==> src/rtl/servo_pwm_scheduler_if.sv <==
// Command and PWM bundle between servo sequencers and the PWM scheduler.
// Requesters hold ServoNum/ActiveServoDuty; the scheduler drives the pulses.
interface servo_pwm_scheduler_if;
  logic        EnableScheduler;
  logic [1:0]  ServoNum;
  logic [20:0] ActiveServoDuty;
  logic [3:0]  PWM;
  logic        ActivePeriodFinished;
  logic [7:0]  FrameCount;

  modport master (
    output EnableScheduler,
    output ServoNum,
    output ActiveServoDuty,
    input  PWM,
    input  ActivePeriodFinished,
    input  FrameCount
  );

  modport slave (
    input  EnableScheduler,
    input  ServoNum,
    input  ActiveServoDuty,
    output PWM,
    output ActivePeriodFinished,
    output FrameCount
  );
endinterface

==> src/rtl/servo_pwm_scheduler.sv <==
// servo_pwm_scheduler: one frame timer driving four servo PWM lines.
// Duty commands commit only at frame boundaries so pulses never glitch.
module servo_pwm_scheduler #(
  parameter int unsigned PERIOD     = 2_000_000,
  parameter int unsigned DUTY_MIN   = 50_000,
  parameter int unsigned DUTY_MAX   = 250_000,
  parameter int unsigned DUTY_RESET = 150_000
) (
  input logic                  clk,
  input logic                  ResetServoScheduler,
  servo_pwm_scheduler_if.slave bus
);

  localparam logic [20:0] LAST = 21'(PERIOD - 1);
  localparam logic [20:0] DMIN = 21'(DUTY_MIN);
  localparam logic [20:0] DMAX = 21'(DUTY_MAX);
  localparam logic [20:0] DRST = 21'(DUTY_RESET);

  logic [20:0] cnt;
  logic [20:0] duty [4];
  logic [3:0]  pwm_q;
  logic        apf_q;
  logic [7:0]  frames_q;
  logic        frame_end;
  logic [20:0] duty_req;

  assign frame_end = bus.EnableScheduler && (cnt == LAST);

  always_comb begin
    duty_req = bus.ActiveServoDuty;
    unique case (1'b1)
      (bus.ActiveServoDuty < DMIN): duty_req = DMIN;
      (bus.ActiveServoDuty > DMAX): duty_req = DMAX;
      default: ;
    endcase
  end

  always_ff @(posedge clk) begin
    if (ResetServoScheduler) begin
      cnt      <= '0;
      pwm_q    <= '0;
      apf_q    <= 1'b0;
      frames_q <= '0;
      for (int i = 0; i < 4; i++)
        duty[i] <= DRST;
    end else begin
      apf_q <= frame_end;
      if (!bus.EnableScheduler || frame_end)
        cnt <= '0;
      else
        cnt <= cnt + 21'd1;
      for (int i = 0; i < 4; i++)
        pwm_q[i] <= bus.EnableScheduler && (cnt < duty[i]);
      // the new duty is first compared against cnt=0 of the next frame
      if (frame_end) begin
        frames_q           <= frames_q + 8'd1;
        duty[bus.ServoNum] <= duty_req;
      end
    end
  end

  assign bus.PWM                  = pwm_q;
  assign bus.ActivePeriodFinished = apf_q;
  assign bus.FrameCount           = frames_q;

  param_legal: assert property (@(posedge clk)
    (PERIOD > 1) && (DUTY_MAX < PERIOD));

endmodule

==> src/flat_wrapper.sv <==
// flat-port wrapper written by rule: the top's interface ports become plain ports
module servo_pwm_scheduler_flat 
#(
  parameter int unsigned PERIOD     = 2_000_000,
  parameter int unsigned DUTY_MIN   = 50_000,
  parameter int unsigned DUTY_MAX   = 250_000,
  parameter int unsigned DUTY_RESET = 150_000
)
  (clk, ResetServoScheduler, bus_EnableScheduler, bus_ServoNum, bus_ActiveServoDuty, bus_PWM, bus_ActivePeriodFinished, bus_FrameCount);
  servo_pwm_scheduler_if bus_i ();
  input logic clk;
  input logic ResetServoScheduler;
  input wire logic [$bits(bus_i.EnableScheduler)-1:0] bus_EnableScheduler;
  input wire logic [$bits(bus_i.ServoNum)-1:0] bus_ServoNum;
  input wire logic [$bits(bus_i.ActiveServoDuty)-1:0] bus_ActiveServoDuty;
  output wire logic [$bits(bus_i.PWM)-1:0] bus_PWM;
  output wire logic [$bits(bus_i.ActivePeriodFinished)-1:0] bus_ActivePeriodFinished;
  output wire logic [$bits(bus_i.FrameCount)-1:0] bus_FrameCount;
  assign bus_i.EnableScheduler = bus_EnableScheduler;
  assign bus_i.ServoNum = bus_ServoNum;
  assign bus_i.ActiveServoDuty = bus_ActiveServoDuty;
  assign bus_PWM = bus_i.PWM;
  assign bus_ActivePeriodFinished = bus_i.ActivePeriodFinished;
  assign bus_FrameCount = bus_i.FrameCount;
  servo_pwm_scheduler #(.PERIOD(PERIOD), .DUTY_MIN(DUTY_MIN), .DUTY_MAX(DUTY_MAX), .DUTY_RESET(DUTY_RESET)) u_core (.clk(clk), .ResetServoScheduler(ResetServoScheduler), .bus(bus_i));
endmodule
==> config.mk <==
export PLATFORM = ihp-sg13g2
export DESIGN_NAME = servo_pwm_scheduler_flat
export DESIGN_NICKNAME = d
export VERILOG_FILES = /design/src/rtl/servo_pwm_scheduler_if.sv /design/src/rtl/servo_pwm_scheduler.sv /design/src/flat_wrapper.sv
export SDC_FILE = /design/constraint.sdc
export NUM_CORES = 1
export LEC_CHECK = 0
export BUFFER_PORTS_ARGS = -buffer_cell sg13g2_buf_2
export CORE_MARGIN = 20
export CORE_UTILIZATION = 58
export DETAILED_ROUTE_END_ITERATION = 16
export PLACE_DENSITY_LB_ADDON = 0.12
export SLEW_MARGIN = 20
export SYNTH_ARGS = -nofsm -noshare
export SYNTH_HDL_FRONTEND = slang
export SYNTH_SLANG_ARGS = --single-unit
==> constraint.sdc <==
create_clock -name clk -period 4.3 [get_ports clk]
set_input_delay 0.645 -clock clk [delete_from_list [all_inputs] [get_ports clk]]
set_output_delay 0.645 -clock clk [all_outputs]
set_load 0.01 [all_outputs]
* Word level (Yosys, flattened, before mapping) *
Memory sizes are Yosys's and may differ from the RTL's.
Cells that the tools add are included.

storage, ports and cells
  register bits = 34
  bits of input ports = 26
  bits in writable memories = 84
  logic and storage cells = 32
  memories = 1
  output and inout port bits = 13

memory list
  name         words  width  rd ports  clocked after Yosys merged registers in  write ports  RTL line                   source
  u_core.duty  4      21     4         0                                        4            servo_pwm_scheduler.sv:20  logic [20:0] duty [4];

operators by class
  muxes and demuxes = 9
  equality and inequality tests = 1
  $add $sub $neg = 2
  reductions and logical operators = 9
  $lt $le $gt $ge = 6

operators by type and width
  kind                     count
  $lt A21 B21 Y1           4
  $pmux W21 S2             1
  $add A21 B1 Y21 const B  1
  $eq A21 B21 Y1 const B   1
  $gt A21 B18 Y1 const B   1
  $lt A21 B16 Y1 const B   1
  $mux W21                 1
  $reduce_or A21 Y1        1
  $add A8 B1 Y8 const B    1
  $mux W1                  6
  $logic_and A1 B1 Y1      5
  $mux W2                  1
  $reduce_or A2 Y1         1
  $logic_not A1 Y1         1
  $logic_or A1 B1 Y1       1

* Logic depth before layout (Yosys ltp) *
Gate-level depths: netlist of the first run.

  word-level depth = 7
  depth in mapped cells = 13
  depth with buffers taken out = 8

* Worst setup path before layout of the first run *
Ideal clock, no wire load.

  path type = input to register
  start = in bus_EnableScheduler
  end = mem u_core.duty[2][13]
  buffers on the path = 3
  cell stages on the path = 11
  setup slack = 2.438 ns
  required time = 4.183 ns
  setup time = 0.117 ns
  arrival time = 1.745 ns
  cells stage by stage = nor2b_1 nand4_1 buf_1 nor3_2 nand2_2 inv_4 and2_1 buf_4 and2_1 buf_8 a21o_1

RTL lines
  item         RTL line                   source
  from (decl)  flat_wrapper.sv:13         input wire logic [$bits(bus_i.EnableScheduler)-1:0] bus_EnableScheduler;
  to (decl)    servo_pwm_scheduler.sv:20

==> results of run 1 <==
-- logic make-up after synthesis --
logic type | count (synthesis) | synth area share, %
simple gates | 326 | 26.2
compound gates | 163 | 15.4
flops | 106 | 46.2
buf+inv | 94 | 6.67
xor+xnor | 33 | 4.26
mux | 7 | 1.13
other cells | 1 | 0.0646
-- routing by layer --
layer	global-route usage [%]	routed length (um)
Metal2	25.6	11900
Metal4	0.199	1190
Metal3	17.8	11500
Metal5	0	38
-- power groups by stage --
stage / clock network (uW) / registers (uW) / logic, uW
2_1_floorplan: 0 / 1310 / 32.6
4_1_cts: 861 / 1290 / 57.8
6_report: 855 / 1290 / 60.7
5_1_grt: 896 / 1290 / 67.2
3_5_place_dp: 0 / 1310 / 57.7
3_3_place_gp: 0 / 1310 / 57.0
-- worst max-delay path by stage --
stage                              from                 end  slack (ns)  cells after the start
floorplan           bus_EnableScheduler  u_core.duty[2][13]        2.44                     11
global placement    bus_EnableScheduler   u_core.duty[2][9]        1.99                     10
detailed placement  bus_EnableScheduler   u_core.duty[2][9]        1.88                     10
CTS                       u_core.cnt[1]   u_core.duty[2][9]        2.03                      9
global route              u_core.cnt[1]   u_core.duty[0][5]        1.88                     10
finish                    u_core.cnt[1]   u_core.duty[2][9]        1.98                      9
-- layout make-up --
class | count | area, um2 | share of cell area, %
multi-input cells | 529 | 5290 | 41.0
flip-flops and latches | 106 | 5190 | 40.3
tie cells | 106 | 769 | 5.97
clock buffers | 17 | 749 | 5.81
repair buffers | 70 | 577 | 4.48
inverters | 50 | 278 | 2.15
clock inverters | 6 | 32.7 | 0.253
-- tightest hold or removal path, delay by kind of cell (launching register included) --
family | cells | cell delay (ns)
compound gates | 1 | 0.03
flops | 1 | 0.19
simple gates | 1 | 0.07
-- per-stage QoR --
step	area [um2]	power [uW]	hold WS, ns	instances	worst slack, ns
6_report	12900	2210	0.321	884	1.98
5_1_grt	12900	2260	0.339	884	1.88
4_1_cts	12900	2210	0.324	884	2.03
3_5_place_dp	12100	1360	0.316	861	1.88
3_3_place_gp	12100	1360	0.305	861	1.99
2_1_floorplan	12000	1340	0.284	835	2.44
-- cell usage in the layout (no fill, tap or decap), types with 2 or more instances in the layout --
cell,instances
xor2_1,9
and2_1,31
nand3_1,17
nor4_2,3
nor2_1,63
or4_1,6
and4_1,3
nand2b_1,44
nand3b_1,3
nor3_1,33
o21ai_1,43
a21o_1,33
nor4_1,10
buf_16,16
a21oi_1,47
buf_1,32
nand4_1,14
nand2_1,36
dfrbpq_1,106
a22oi_1,22
inv_1,55
xnor2_1,24
nor2b_1,52
buf_2,38
or2_1,5
nor3_2,2
mux2_1,7
tiehi,106
a221oi_1,18
and3_1,2
-- state kept, by name, summed over array words and instances (netlist names) --
signal	cells
u_core.bus.ActivePeriodFinished	1
u_core.duty	72
u_core.cnt	21
u_core.bus.PWM	4
u_core.bus.FrameCount	8
==> run_results.csv, run 1 <==
group,metric,value,unit
power,leakage,0.438,uW
timing,setup_violations,0,
detailed_routing,routed_via_density,6.29,
clock_tree,cts_sinks,106,
clock_tree,htreeDepth,4,
power,seqPwrFrac,58.6,%
setup_path,startpoint_type,"flip-flop",
job,maxCapViolCount,0,
global_route,overflow,0,
setup_path,r2r-start,"u_core.cnt[1]",
timing,slew_headroom,75.1,%
setup_path,cp-end-kind,"flip-flop",
place,hpwlAfterDp,19700,um
power,ir_drop,0.00457,V
floorplan,initial_utilization,59.5,%
logic_synthesis,avgSynthCellArea,15.4,um2
setup_path,cp_num_buf_inv,3,
timing,fin_skew,0.00582,ns
global_route,grt_antenna_before_repair,0,
timing,fmax,0.431,GHz
setup_path,worstPathArrival,2.50,ns
detailed_routing,firstDrtPassIters,4,
power,p_int,1870,uW
power,clkPwrFrac,38.7,%
power,p_per_area,171,nW/um2
logic_synthesis,synth_ff_type,"dfrbpq_1",
power,p_switching,338,uW
global_route,grt_pass1_wl,38000,um
floorplan,tap_cells,0,
clock_tree,cts_root_buffer,"buf_8",
setup_path,crit_path_frequent_cell,"buf_1",
min_path,holdPathStages,2,
place,io_buffers,38,
global_route,grt_use_total,10.7,%
logic_synthesis,synth_seq_area_share,46.2,%
logic_synthesis,netlist_area,11200,um2
power,p_comb_share,2.7,%
timing,hold_viol_final,0,
floorplan,rows,36,
clock_tree,cts_setup_buffers,0,
setup_path,cp_slowest_stage_delay,0.40,ns
status,violations,"fanout limit",
clock_tree,cts_buffer_depth,2,
setup_path,crit_slowest_cell,"nand4_1",
detailed_routing,drtAntennaViolNets,0,
detailed_routing,remaining_drc_errors,0,
floorplan,die-area,32100,um2
detailed_routing,avgRoutedWirePerCell,27.9,um
clock_tree,cts_tree,"built",
timing,fin_crit_sh,53.9,%
logic_synthesis,synth-seq-cells,106,
setup_path,regToRegSetupSlack,1.98,ns
place,gp_congestion,0.546,
floorplan,die_w,179,um
logic_synthesis,synth_top_area_share,46.2,%
setup_path,critical_path_class,"flip-flop to flip-flop",
layout,final_core_util,68.3,%
clock_tree,cts_buffers,17,
global_route,grt_pass1_vias,5543,
setup_path,critPathTopFamily,"simple AND/OR/NAND/NOR gates",
floorplan,core_area,18900,um2
floorplan,die_h,179,um
timing,rsz0062_at_grt,"no",
layout,syn2layout_area_growth,14.7,%
layout,antenna_cells,0,
timing,slew_violations,0,
layout,layout-drive-gt1-share,7.01,%
timing,worstMarginPinSlew,0.624,ns
setup_path,r2r_cells,9,
layout,nets,906,
logic_synthesis,synth_top_cell_by_area,"dfrbpq_1",
clock_tree,cts.repair.resized,0,
power,p_sw_share,15.3,%
logic_synthesis,yosysWarnings,1,
floorplan,pin_count,39,
logic_synthesis,synthCells,730,
setup_path,path_max_fanout,8,
global_route,grt_max_degree,17,
clock_tree,clk_pin_slew,0.03,ns
logic_synthesis,synthTopCellsByArea,"dfrbpq_1, nor2b_1, nor2_1",
min_path,whs_endpoint,"u_core.duty[3][8]",
logic_synthesis,synth_most_common_cell,"dfrbpq_1",
setup_path,path_cells,"nand4_1 -> or2_1 -> nor3_2 -> nand2_2 -> inv_4 -> and2_1 -> buf_1 -> buf_1 -> mux2_1",
timing,tns,0,ns
min_path,min_from,"u_core.duty[3][8]",
timing,drv_fanout,1,
clock_tree,cts_hold_buf,0,
detailed_routing,drt_wl_total,24700,um
min_path,holdCritPathClass,"flip-flop to flip-flop",
logic_synthesis,synth_common_cells,"dfrbpq_1, nor2_1, nor2b_1, inv_1, a21oi_1",
logic_synthesis,synthDistinctLibCells,34,
status,status,"finished, violations left",
detailed_routing,via_count,5558,
setup_path,crit_required,4.48,ns
timing,min_period,2.32,ns
layout,fill_cells,942,
setup_path,rr_endpoint,"u_core.duty[2][9]",
detailed_routing,drt-initial-drc-count,311,
clock_tree,clock_latency,0.30,ns
No activity file was read; power rests on OpenSTA's default activity.
==> run 2: changes to the inputs <==
- ABC_AREA: default -> 1
- clock period: 4.3 -> 2.2 ns (I/O delays scaled with it)
==> run_results.csv, run 2 <==
group,metric,value,unit
status,status,"finished, violations left",
status,violations,"fanout limit",
detailed_routing,remaining_drc_errors,0,
global_route,grt_pass1_wl,33500,um
clock_tree,cts_hold_buf,0,
floorplan,die-area,30100,um2
clock_tree,cts_tree,"built",
detailed_routing,firstDrtPassIters,5,
global_route,grt_antenna_before_repair,0,
logic_synthesis,synth_top_area_share,50.2,%
detailed_routing,drtAntennaViolNets,0,
logic_synthesis,synthDistinctLibCells,27,
floorplan,initial_utilization,60.5,%
timing,fmax,0.498,GHz
timing,hold_viol_final,0,
job,maxCapViolCount,0,
place,gp_congestion,0.546,
floorplan,pin_count,39,
timing,setup_violations,0,
layout,syn2layout_area_growth,15.3,%
detailed_routing,wl_metal2,10300,um
timing,min_period,2.01,ns
layout,antenna_cells,0,
layout,layout_common_cells,"nand2_1, inv_1, tiehi",
logic_synthesis,yosysWarnings,1,
layout,layout-drive-gt1-share,8.80,%
layout,largest_reg_flops,72,
timing,worstMarginPinSlew,0.417,ns
logic_synthesis,synth_ff_type,"dfrbpq_1",
power,p_total,3670,uW
setup_path,startpoint_type,"flip-flop",
setup_path,path_max_fanout,6,
global_route,grt_pass1_vias,5293,
logic_synthesis,avgSynthCellArea,14.1,um2
min_path,holdCritPathClass,"input port to flip-flop",
floorplan,die_h,174,um
clock_tree,htreeDepth,4,
detailed_routing,wl_metal4,1280,um
logic_synthesis,synth_top_cell_by_area,"dfrbpq_1",
place,io_buffers,38,
floorplan,core_area,17100,um2
setup_path,critical_path_class,"flip-flop to flip-flop",
clock_tree,cts_buffers,17,
logic_synthesis,synth-seq-cells,106,
place,dp_cells,884,
power,ir_drop,0.00569,V
detailed_routing,routed_via_density,5.97,
logic_synthesis,netlist_area,10300,um2
clock_tree,cts_sinks,106,
power,p_per_area,308,nW/um2
floorplan,rows,34,
clock_tree,cts_root_buffer,"buf_4",
detailed_routing,via_count,5429,
layout,fill_cells,836,
global_route,grt_max_degree,17,
logic_synthesis,synth_common_cells,"nand2_1, dfrbpq_1, inv_1, nor2_1, o21ai_1",
clock_tree,clock_latency,0.34,ns
logic_synthesis,synthCells,734,
layout,stdcell_count,909,
timing,slew_headroom,83.4,%
detailed_routing,route.metal3.wl,9480,um
logic_synthesis,synthTopCellsByArea,"dfrbpq_1, nand2_1, nor2_1",
place,hpwlAfterDp,17200,um
setup_path,crit_required,2.41,ns
timing,fin_crit_sh,91.3,%
logic_synthesis,synth_seq_area_share,50.2,%
logic_synthesis,synth_most_common_cell,"nand2_1",
detailed_routing,drt_wl_total,21100,um
timing,drv_fanout,1,
global_route,grt_use_total,9.64,%
detailed_routing,drt-initial-drc-count,340,
global_route,overflow,0,
power,leakage,0.376,uW
setup_path,worstPathArrival,2.21,ns
floorplan,die_w,174,um
setup_path,cp-end-kind,"flip-flop",
layout,regMostFlops,"u_core.duty",
timing,fin_skew,0.00296,ns
floorplan,tap_cells,0,
layout,layout_commonest_cell,"nand2_1",
clock_tree,clk_pin_slew,0.04,ns
layout,nets,931,
clock_tree,cts_buffer_depth,2,
timing,slew_violations,0,
detailed_routing,avgRoutedWirePerCell,23.2,um
[run 2: timing repair]
action / 4_1_cts / 5_1_grt
setup endpoints to repair: 0 / 28
resized for setup: 0 / 6
setup buffers: 0 / 2
endpoints found under the hold margin: 0 / 0
[run 2: worst paths after layout]
check                          from                end  slack, ns  cells after the start
max                   u_core.cnt[3]  u_core.duty[2][1]       0.19                     12
min          bus_ActiveServoDuty[0]  u_core.duty[0][0]       0.21                      3
max reg2reg           u_core.cnt[3]  u_core.duty[2][1]       0.19                     12
min reg2reg       u_core.duty[3][9]  u_core.duty[3][9]       0.29                      2
[run 2: final cells by class]
class | instances | area (um2) | share of cell area, %
clock buffers | 17 | 392 | 3.29
inverters | 108 | 630 | 5.28
clock inverters | 6 | 32.7 | 0.274
tie cells | 106 | 769 | 6.45
multi-input cells | 491 | 4270 | 35.8
flip-flops and latches | 106 | 5190 | 43.6
repair buffers | 75 | 635 | 5.33
[run 2: cells by family (layout without fill, tap and decap cells)]
| group | count (synthesis) | in the layout | share of synthesized area, % |
|---|---|---|---|
| flops | 106 | 106 | 50.2 |
| other cells | 1 | 106 | 0.0702 |
| buf+inv | 136 | 206 | 8.60 |
| simple gates | 341 | 341 | 26.8 |
| compound gates | 150 | 150 | 14.3 |
[run 2: routing by layer]
metal   track usage (%)  share of wire (%)  vias up
Metal5                0                  0        -
Metal4            0.627                6.1        0
Metal3             15.5                 45      229
Metal2             23.4                 49     2466
Metal1                -                  -     2734
[run 2: per-stage QoR]
| step | utilization [%] | hold slack, ns | setup slack [ns] | cell area [um2] | setup TNS (ns) |
|---|---|---|---|---|---|
| CTS | 69.5 | 0.233 | 0.0733 | 11900 | 0 |
| floorplan | - | 0.268 | 0.401 | 11100 | 0 |
| finish | 69.8 | 0.207 | 0.192 | 11900 | 0 |
| global placement | 67.1 | 0.280 | 0.194 | 11500 | 0 |
| detailed placement | 67.1 | 0.285 | 0.0826 | 11500 | 0 |
| global route | 69.8 | 0.184 | -0.00193 | 11900 | -0.00193 |
[run 2: power by group]
group	switching (uW)	internal [uW]
Clock	466	558
Combinational	78.1	29.9
Sequential	4.81	2540
[run 2: critical path: stages, from the launching register on]
cell	delay (ns)
dfrbpq_1	0.29
inv_8	0.05
nor3_2	0.15
nand4_1	0.12
buf_1	0.14
nor2_1	0.14
nand4_1	0.21
nor2_1	0.15
inv_1	0.10
nor3_2	0.15
buf_2	0.15
nand2_2	0.10
o21ai_1	0.11
==> run 3: changes to the inputs <==
==> constraint.sdc (replaced) <==
create_clock -name clk -period 2.2 [get_ports clk]
set_input_delay 0 -clock clk [delete_from_list [all_inputs] [get_ports clk]]
set_output_delay 0 -clock clk [all_outputs]
set_load 0.01 [all_outputs]
==> run_results.csv, run 3 (synthesized netlist as in run 2, its figures left out) <==
group,metric,value,unit
layout,syn2layout_area_growth,17.8,%
timing,slew_headroom,81.5,%
min_path,min_from,"ResetServoScheduler",
timing,rsz0062_at_grt,"no",
place,io_buffers,38,
global_route,grt_use_total,9.77,%
detailed_routing,drtAntennaViolNets,0,
floorplan,core_area,17100,um2
clock_tree,cts_setup_buffers,0,
detailed_routing,drt_wl_total,21500,um
timing,drv_fanout,1,
timing,tns,0,ns
layout,antenna_cells,0,
min_path,holdPathStages,4,
floorplan,rows,34,
global_route,grt_max_degree,17,
layout,stdcell_count,924,
power,p_per_area,303,nW/um2
detailed_routing,routed_via_density,5.92,
setup_path,cp-end-kind,"flip-flop",
floorplan,pin_count,39,
layout,nets,946,
setup_path,worstPathArrival,2.17,ns
floorplan,initial_utilization,60.5,%
min_path,whs_endpoint,"u_core.bus.FrameCount[7]",
global_route,grt_pass1_vias,5239,
place,hpwlAfterDp,16800,um
power,ir_drop,0.00647,V
clock_tree,cts_tree,"built",
min_path,holdCritPathClass,"input port to flip-flop",
place,place_area,11500,um2
timing,fmax,0.505,GHz
setup_path,path_max_fanout,7,
setup_path,crit_slowest_cell,"dfrbpq_1",
layout,regMostFlops,"u_core.duty",
global_route,grt_antenna_before_repair,0,
clock_tree,htreeDepth,4,
place,detailedPlace.worstSlack,0.206,ns
place,gp_congestion,0.545,
floorplan,die-area,30100,um2
setup_path,rr_endpoint,"u_core.duty[0][6]",
timing,min_period,1.98,ns
detailed_routing,firstDrtPassIters,5,
layout,layout_common_cells,"nand2_1, inv_1, tiehi",
setup_path,crit_required,2.39,ns
detailed_routing,drt-initial-drc-count,346,
layout,layout-drive-gt1-share,8.23,%
layout,largest_reg_flops,72,
timing,hold_viol_final,0,
setup_path,r2r-start,"u_core.cnt[3]",
timing,fin_crit_sh,89.9,%
detailed_routing,via_count,5471,
setup_path,regToRegSetupSlack,0.22,ns
clock_tree,cts_buffers,17,
timing,fin_skew,0.00399,ns
timing,worstMarginPinSlew,0.465,ns
setup_path,critPathLaunch,"u_core.cnt[3]",
floorplan,die_h,174,um
status,violations,"fanout limit",
timing,slew_violations,0,
clock_tree,clk_pin_slew,0.04,ns
clock_tree,cts_buffer_depth,2,
global_route,overflow,0,
detailed_routing,avgRoutedWirePerCell,23.2,um
timing,setup_violations,0,
setup_path,path_cells,"inv_8 -> nor3_2 -> nand4_1 -> buf_1 -> inv_1 -> nand2_1 -> nor2_2 -> inv_1 -> nor3_1 -> buf_1 -> buf_1 -> a22oi_1",
power,leakage,0.373,uW
detailed_routing,remaining_drc_errors,0,
layout,layout_commonest_cell,"nand2_1",
floorplan,die_w,174,um
place,dp_cells,883,
setup_path,startpoint_type,"flip-flop",
timing,final.setup.worst_slack,0.221,ns
clock_tree,clock_latency,0.34,ns
global_route,grt_pass1_wl,34200,um
clock_tree,cts_root_buffer,"buf_4",
clock_tree,cts_sinks,106,
floorplan,tap_cells,0,
job,maxCapViolCount,0,
setup_path,critical_path_class,"flip-flop to flip-flop",
timing,whs,0.0397,ns
setup_path,r2r_cells,12,
setup_path,crit_path_frequent_cell,"buf_1",
setup_path,cp_slowest_stage_delay,0.30,ns
layout,final_area,12200,um2
status,status,"finished, violations left",
[run 3: changes by cell type in the layout (fill, tap and decap cells not counted)]
cell / change
dlygate4sd3_1: +18
nand2_1: +3
nand2_2: -3
buf_1: -2
buf_2: -1
[run 3: routing by layer]
metal	wire length [um]	global-route usage, %	vias to the layer above
Metal1	-	-	2775
Metal2	10800	25.2	2476
Metal3	9460	14.9	216
Metal4	1240	0.194	4
Metal5	12	0	-
[run 3: timing repair]
item | CTS | global route
resized for setup | 0 | 3
hold endpoints to repair | 50 | 0
setup endpoints to repair | 0 | 28
hold buffers | 18 | 0
[run 3: stage by stage]
| step | power [uW] | util, % |
|---|---|---|
| after CTS | 3710 | 71.2 |
| after detailed placement | 2670 | 67.0 |
| after global routing | 3790 | 71.3 |
| after global placement | 2670 | 67.0 |
| final | 3690 | 71.3 |
| after floorplan | 2630 | - |
[run 3: worst max-delay path by stage]
stage,slack (ns),endpoint,depth (start not counted)
after global placement,0.27,u_core.duty[2][17],12
after CTS,0.18,u_core.duty[0][6],12
final,0.22,u_core.duty[0][6],12
after detailed placement,0.21,u_core.bus.FrameCount[7],15
after global routing,0.02,u_core.duty[0][0],11
after floorplan,0.40,u_core.cnt[19],11
[run 3: worst max-delay path: cells and delay by family (launching register included)]
kind                   cells  cell delay (ns)
AOI/OAI and AO/OA          1             0.11
buffers and inverters      6             0.76
DFF                        1             0.30
and+or+nand+nor            5             0.68
[run 3: cell type report]
cell class                      count  area [um2]
Timing Repair Buffer               90         905
Inverter                          108         630
Clock buffer                       17         392
Multi-Input combinational cell    491        4260
Fill cell                         802        4910
Tie cell                          106         769
Clock inverter                      6        32.7
Sequential cell                   106        5190
[run 3: report_power, final]
group	switching (uW)	internal, uW	total, uW
sequential	4.46	2540	2540
clock	466	557	1020
combinational	81.8	46.6	128
